$ cat src/rtl/sync_event_pkg.sv
// Shared mode encodings and helpers for the synchronized event bank.
// Imported by sync_event_chan and sync_event_bank.
package sync_event_pkg;

    localparam int MODE_W     = 2;
    localparam int FILT_CNT_W = 4;

    typedef enum logic [MODE_W-1:0] {
        MODE_RISE = 2'b00,
        MODE_FALL = 2'b01,
        MODE_BOTH = 2'b10,
        MODE_NONE = 2'b11
    } mode_e;

    function automatic logic edge_hit(input logic [MODE_W-1:0] mode,
                                      input logic rise,
                                      input logic fall);
        case (mode_e'(mode))
            MODE_RISE: return rise;
            MODE_FALL: return fall;
            MODE_BOTH: return rise | fall;
            default:   return 1'b0;
        endcase
    endfunction

endpackage

$ cat src/rtl/sync_event_chan.sv
// One channel: synchronizer chain, optional glitch filter (SYNC_GLITCH_FILTER_EN),
// edge detect, saturating event counter with sticky flag and overflow.
module sync_event_chan
    import sync_event_pkg::*;
#(
    parameter int STAGES   = 2,
    parameter int CNT_W    = 8,
    parameter int FILT_LEN = 3
) (
    input  logic              clk,
    input  logic              rst_n,
    input  logic              async_in,
    input  logic              ena,
    input  logic [MODE_W-1:0] mode,
    input  logic              clr,
    output logic              sync_out,
    output logic              pulse_out,
    output logic              flag,
    output logic              ovf,
    output logic [CNT_W-1:0]  cnt
);

    logic [STAGES-1:0] sync_q, sync_d;
    logic              level;
    logic              prev_q, prev_d;
    logic [CNT_W-1:0]  cnt_q, cnt_d;
    logic              flag_q, flag_d;
    logic              ovf_q, ovf_d;
    logic              pulse;

`ifdef SYNC_GLITCH_FILTER_EN
    logic                  filt_q, filt_d;
    logic [FILT_CNT_W-1:0] stab_q, stab_d;

    // The filtered level follows the chain only once it has disagreed for FILT_LEN cycles.
    always_comb begin
        filt_d = filt_q;
        stab_d = '0;
        if (sync_q[STAGES-1] != filt_q) begin
            if (stab_q == FILT_CNT_W'(FILT_LEN - 1))
                filt_d = sync_q[STAGES-1];
            else
                stab_d = stab_q + FILT_CNT_W'(1);
        end
    end

    always_ff @(posedge clk) begin
        if (!rst_n) begin
            filt_q <= 1'b0;
            stab_q <= '0;
        end else begin
            filt_q <= filt_d;
            stab_q <= stab_d;
        end
    end

    assign level = filt_q;
`else
    assign level = sync_q[STAGES-1];
`endif

    assign pulse = ena & edge_hit(mode, level & ~prev_q, ~level & prev_q);

    always_comb begin
        // NOTE: every _d gets a default first so no path leaves it unassigned (no latch).
        sync_d = {sync_q[STAGES-2:0], async_in};
        prev_d = level;
        cnt_d  = cnt_q;
        flag_d = flag_q;
        ovf_d  = ovf_q;
        if (clr) begin
            cnt_d  = '0;
            flag_d = 1'b0;
            ovf_d  = 1'b0;
        end else if (pulse) begin
            flag_d = 1'b1;
            if (cnt_q == '1)
                ovf_d = 1'b1;
            else
                cnt_d = cnt_q + CNT_W'(1);
        end
    end

    // NOTE: sequential state uses non-blocking assignments only; reset is synchronous.
    always_ff @(posedge clk) begin
        if (!rst_n) begin
            sync_q <= '0;
            prev_q <= 1'b0;
            cnt_q  <= '0;
            flag_q <= 1'b0;
            ovf_q  <= 1'b0;
        end else begin
            sync_q <= sync_d;
            prev_q <= prev_d;
            cnt_q  <= cnt_d;
            flag_q <= flag_d;
            ovf_q  <= ovf_d;
        end
    end

    assign sync_out  = level;
    assign pulse_out = pulse;
    assign flag      = flag_q;
    assign ovf       = ovf_q;
    assign cnt       = cnt_q;

endmodule

$ cat src/rtl/sync_event_bank.sv
// Bank of CHANNELS synchronized event counters with per-channel and global clear.
// Optional glitch filter selected by defining SYNC_GLITCH_FILTER_EN.
module sync_event_bank
    import sync_event_pkg::*;
#(
    parameter  int CHANNELS = 8,
    parameter  int STAGES   = 2,
    parameter  int CNT_W    = 8,
    parameter  int FILT_LEN = 3,
    localparam int SEL_W    = (CHANNELS > 1) ? $clog2(CHANNELS) : 1
) (
    input  logic                clk,
    input  logic                rst_n,
    input  logic [CHANNELS-1:0] async_in,
    input  logic                ena,
    input  logic [MODE_W-1:0]   mode,
    input  logic [SEL_W-1:0]    sel,
    input  logic                clr,
    input  logic                clr_all,
    output logic [CHANNELS-1:0] sync_out,
    output logic [CHANNELS-1:0] pulse_out,
    output logic [CHANNELS-1:0] flag,
    output logic [CHANNELS-1:0] ovf,
    output logic [CNT_W-1:0]    cnt_out
);

    logic [CHANNELS-1:0] chan_clr;
    logic [CNT_W-1:0]    cnt_arr [CHANNELS];

    // An out-of-range sel matches no channel, so clr and cnt_out see nothing.
    always_comb begin
        chan_clr = '0;
        cnt_out  = '0;
        for (int i = 0; i < CHANNELS; i++) begin
            chan_clr[i] = clr_all | (clr & (sel == SEL_W'(i)));
            if (sel == SEL_W'(i))
                cnt_out = cnt_arr[i];
        end
    end

    for (genvar g = 0; g < CHANNELS; g++) begin : g_chan
        sync_event_chan #(
            .STAGES   (STAGES),
            .CNT_W    (CNT_W),
            .FILT_LEN (FILT_LEN)
        ) u_chan (
            .clk       (clk),
            .rst_n     (rst_n),
            .async_in  (async_in[g]),
            .ena       (ena),
            .mode      (mode),
            .clr       (chan_clr[g]),
            .sync_out  (sync_out[g]),
            .pulse_out (pulse_out[g]),
            .flag      (flag[g]),
            .ovf       (ovf[g]),
            .cnt       (cnt_arr[g])
        );
    end

endmodule

$ cat config.mk
export PLATFORM = asap7
export DESIGN_NAME = sync_event_bank
export DESIGN_NICKNAME = d
export VERILOG_FILES = /design/src/rtl/sync_event_pkg.sv /design/src/rtl/sync_event_chan.sv /design/src/rtl/sync_event_bank.sv
export SDC_FILE = /design/constraint.sdc
export NUM_CORES = 1
export LEC_CHECK = 0
export BUFFER_PORTS_ARGS = -buffer_cell BUFx2_ASAP7_75t_R
export CAP_MARGIN = 20
export CELL_PAD_IN_SITES_DETAIL_PLACEMENT = 0
export CELL_PAD_IN_SITES_GLOBAL_PLACEMENT = 2
export CORE_UTILIZATION = 39
export CORNER = BC
export CTS_BUF_LIST = BUFx8_ASAP7_75t_R
export CTS_CLUSTER_SIZE = 28
export DETAILED_ROUTE_END_ITERATION = 16
export HOLD_SLACK_MARGIN = 8.0
export PLACE_DENSITY_LB_ADDON = 0.1
export SYNTH_ARGS = -nofsm -noshare
export SYNTH_HDL_FRONTEND = slang
export SYNTH_HIERARCHICAL = 1
export SYNTH_MINIMUM_KEEP_SIZE = 0
export SYNTH_SLANG_ARGS = --single-unit
export TNS_END_PERCENT = 1
$ cat constraint.sdc
# times in ps, capacitances in fF
create_clock -name clk -period 270 [get_ports clk]
set_clock_uncertainty 15 [all_clocks]
set_input_delay 81 -clock clk [delete_from_list [all_inputs] [get_ports clk]]
set_output_delay 81 -clock clk [all_outputs]
set_load 5 [all_outputs]
==> flow_summary_export.csv <==
group,metric,value,unit
flow_run,drv_cap,0,
pwr,intPower,0.818,mW
layout,ff_latch_area,30.3,um2
critical_path,cp-start-kind,"input pin",
drt,drc,0,
die,rows,52,
critical_path,endpoint_kind,"output pin",
sta,maxSlewViolCount,0,
sta,fin_crit,296,ps
die,io_pins,58,
layout,stdcell_area,96.7,um2
cts,cts_tree,"built",
logic_synthesis,synth-warning-count,40,
critical_path,worstPathArrival,200,ps
die,start_util,0.398,
layout,multiInputGateArea,41.8,um2
cts,clkLatencyLatePin,44,ps
layout,diodes,0,
logic_synthesis,synth_area,79.4,um2
layout,final_nets,809,
sta,timing.fmax,3.38,GHz
sta,finalSetupTns,-339,ps
logic_synthesis,synth-seq-area-share,0.382,
pwr,switching_share,0.272,
layout,n_fill_cell,1104,
cts,holdBufCountCts,0,
pwr,p_leak,66.5,nW
min_path,worstHoldPathType,"reg -> reg",
cts,path_clk_slew,18,ps
outcome,outcome,"finished with violations",
critical_path,critPathKind,"in -> out",
drt,ant_nets,0,
cts,cts_buffer_depth,2,
drt,vias,6291,
placement,portBuffers,57,
global_route,grt_pass1_wl,2850,um
drt,wl_per_cell,2.03,um
sta,setup_viol,16,
logic_synthesis,synthCells,668,
sta,hold_viol_final,0,
placement,gp_congestion,0.571,
drt,drt_pass1_iterations,4,
global_route,overflow,0,
sta,fin_ws,-25.8,ps
pwr,pwr_density_cell,11600,nW/um2
placement,hpwl,1380,um
logic_synthesis,synth_nets,686,
logic_synthesis,ys_types,25,
drt,viasPerCell,6.99,
die,die_y,16.3,um
cts,cts_sinks,104,
placement,dpl_cell_area,90.5,um2
global_route,track_usage,0.0852,
sta,rsz0062_at_grt,"true",
pwr,p_seq_frac,0.523,
logic_synthesis,synth_area_per_cell,0.119,um2
cts,root_buffer,"BUFx8",
die,die_area,265,um2
global_route,grt_pass1_vias,5724,
drt,wirelength,1830,um
sta,finalCritPeriodShare,1.10,
die,die_w,16.3,um
logic_synthesis,netlist_top_cells_area,"DFFHQNx1 38%, AND2x2 8.9%, OA211x2 7.0%",
sta,tightestPinTransition,92.0,ps
cts,htree_levels,3,
drt,drt_iter0_drc,93,
outcome,violations,"negative setup slack",
layout,area_growth,21.7,%
logic_synthesis,synth_top_area_share,0.382,
sta,max_slew_margin,0.712,
pwr,clock_power_share,0.369,
critical_path,cp_max_fo,7,
pwr,comb_power_share,0.108,
sta,holdWs,20.0,ps
logic_synthesis,ys_ff_latch,104,
pwr,p_switching,0.306,mW
logic_synthesis,yosys.area.top_type,"DFFHQNx1",
layout,utilization,0.485,
pwr,irDropWorstVdd,3330,uV
layout,drive_gt1_frac,0.386,
cts,numCtsBuffers,9,
critical_path,worstPathRequired,174,ps
global_route,grt_max_degree,27,
die,core,199,um2
-- worst max-delay path, stage by stage --
cell	delay, ps
BUFx12f	11
AND2x4	18
BUFx6f	14
AO32x1	25
OR4x1	27
BUFx3	19
-- sequential cells by signal, summed over array words and instances, names as in the netlist --
name                  cells
g_chan.u_chan/flag        8
g_chan.u_chan/prev_q      8
g_chan.u_chan/sync_q     16
g_chan.u_chan/cnt        64
g_chan.u_chan/ovf         8
-- layout make-up --
class	count	share of cell area
clock buffer	9	0.0163
multi-input combinational	418	0.432
sequential	104	0.314
clock inverter	7	0.0103
timing repair buffer	127	0.134
inverter	130	0.0624
timing repair inverter	1	0.000754
tap	104	0.0314
-- logic make-up (layout without fill, tap and decap cells) --
family	count (synthesis)	in the layout	share of synthesized area
AOI/OAI and AO/OA	160	160	0.218
xor gates and xnor gates	8	8	0.0176
buffers and inverters	148	274	0.0963
DFF	104	104	0.382
and+or+nand+nor	248	250	0.286
-- stage by stage --
stage	setup WS [ps]	power (mW)	instances
final	-25.8	1.12	900
after detailed placement	-42.8	0.713	871
after CTS	-23.7	1.13	900
after global placement	-42.5	0.712	871
after floorplan	0.126	0.672	668
after global routing	-27.3	1.15	900
-- cell usage after synthesis, drive strengths merged --
master	instances
OA21	8
AOI21	8
XNOR2	8
AND3	10
DFFHQN	104
BUF	18
OR5	8
AO21	42
OA211	48
NOR2	27
AO32	30
OR3	56
OAI21	24
NAND2	24
INV	130
OR4	40
AND2	83
-- repair_timing --
item,in CTS,in global routing
gates resized for setup,79,4
endpoints found under the setup margin,16,16
setup buffers,7,0
cloned,6,0
pin swaps,36,4
-- worst paths after layout --
| path | slack [ps] | from | to | depth (start not counted) |
|---|---|---|---|---|
| worst max-delay path | -26 | sel[1] | cnt_out[2] | 6 |
| worst min-delay path | 20 | g_chan[7].u_chan/ovf | g_chan[7].u_chan/ovf | 1 |
| worst max register to register | 81 | g_chan[1].u_chan/sync_q[1] | g_chan[1].u_chan/ovf | 6 |
| worst min register to register | 20 | g_chan[7].u_chan/ovf | g_chan[7].u_chan/ovf | 1 |
-- layer usage --
layer / track usage / up-vias / wire, um
M7: 0 / - / 0
M5: 0.0243 / 0 / 48
M3: 0.173 / 269 / 901
M2: 0.197 / 3449 / 771
M6: 0 / 0 / 0
M1: - / 2530 / -
M4: 0.0193 / 43 / 109
-- cells in the final DEF (no fill, tap or decap), types with 3 or more instances in the layout --
cell / n
AND2x4: 3
BUFx8: 9
XNOR2x1: 8
OA21x2: 8
OR5x1: 8
AOI21x1: 8
INVx2: 18
NOR2x1: 25
NOR2x2: 3
BUFx6f: 18
BUFx12f: 7
INVx1: 110
DFFHQNx1: 104
AND3x1: 10
INVx4: 3
OA211x2: 48
AO32x1: 30
AO21x1: 42
BUFx2: 36
OR4x1: 40
OAI21x1: 24
BUFx3: 64
NAND2x1: 24
OR3x1: 56
AND2x2: 81
-- power groups by stage --
stage	Combinational (mW)	Sequential (mW)	Clock (mW)
2_1_floorplan	0.0629	0.609	0
3_3_place_gp	0.103	0.609	0
3_5_place_dp	0.104	0.609	0
4_1_cts	0.122	0.589	0.421
5_1_grt	0.127	0.588	0.436
6_report	0.122	0.588	0.415
No activity file was read; power rests on OpenSTA's default activity.
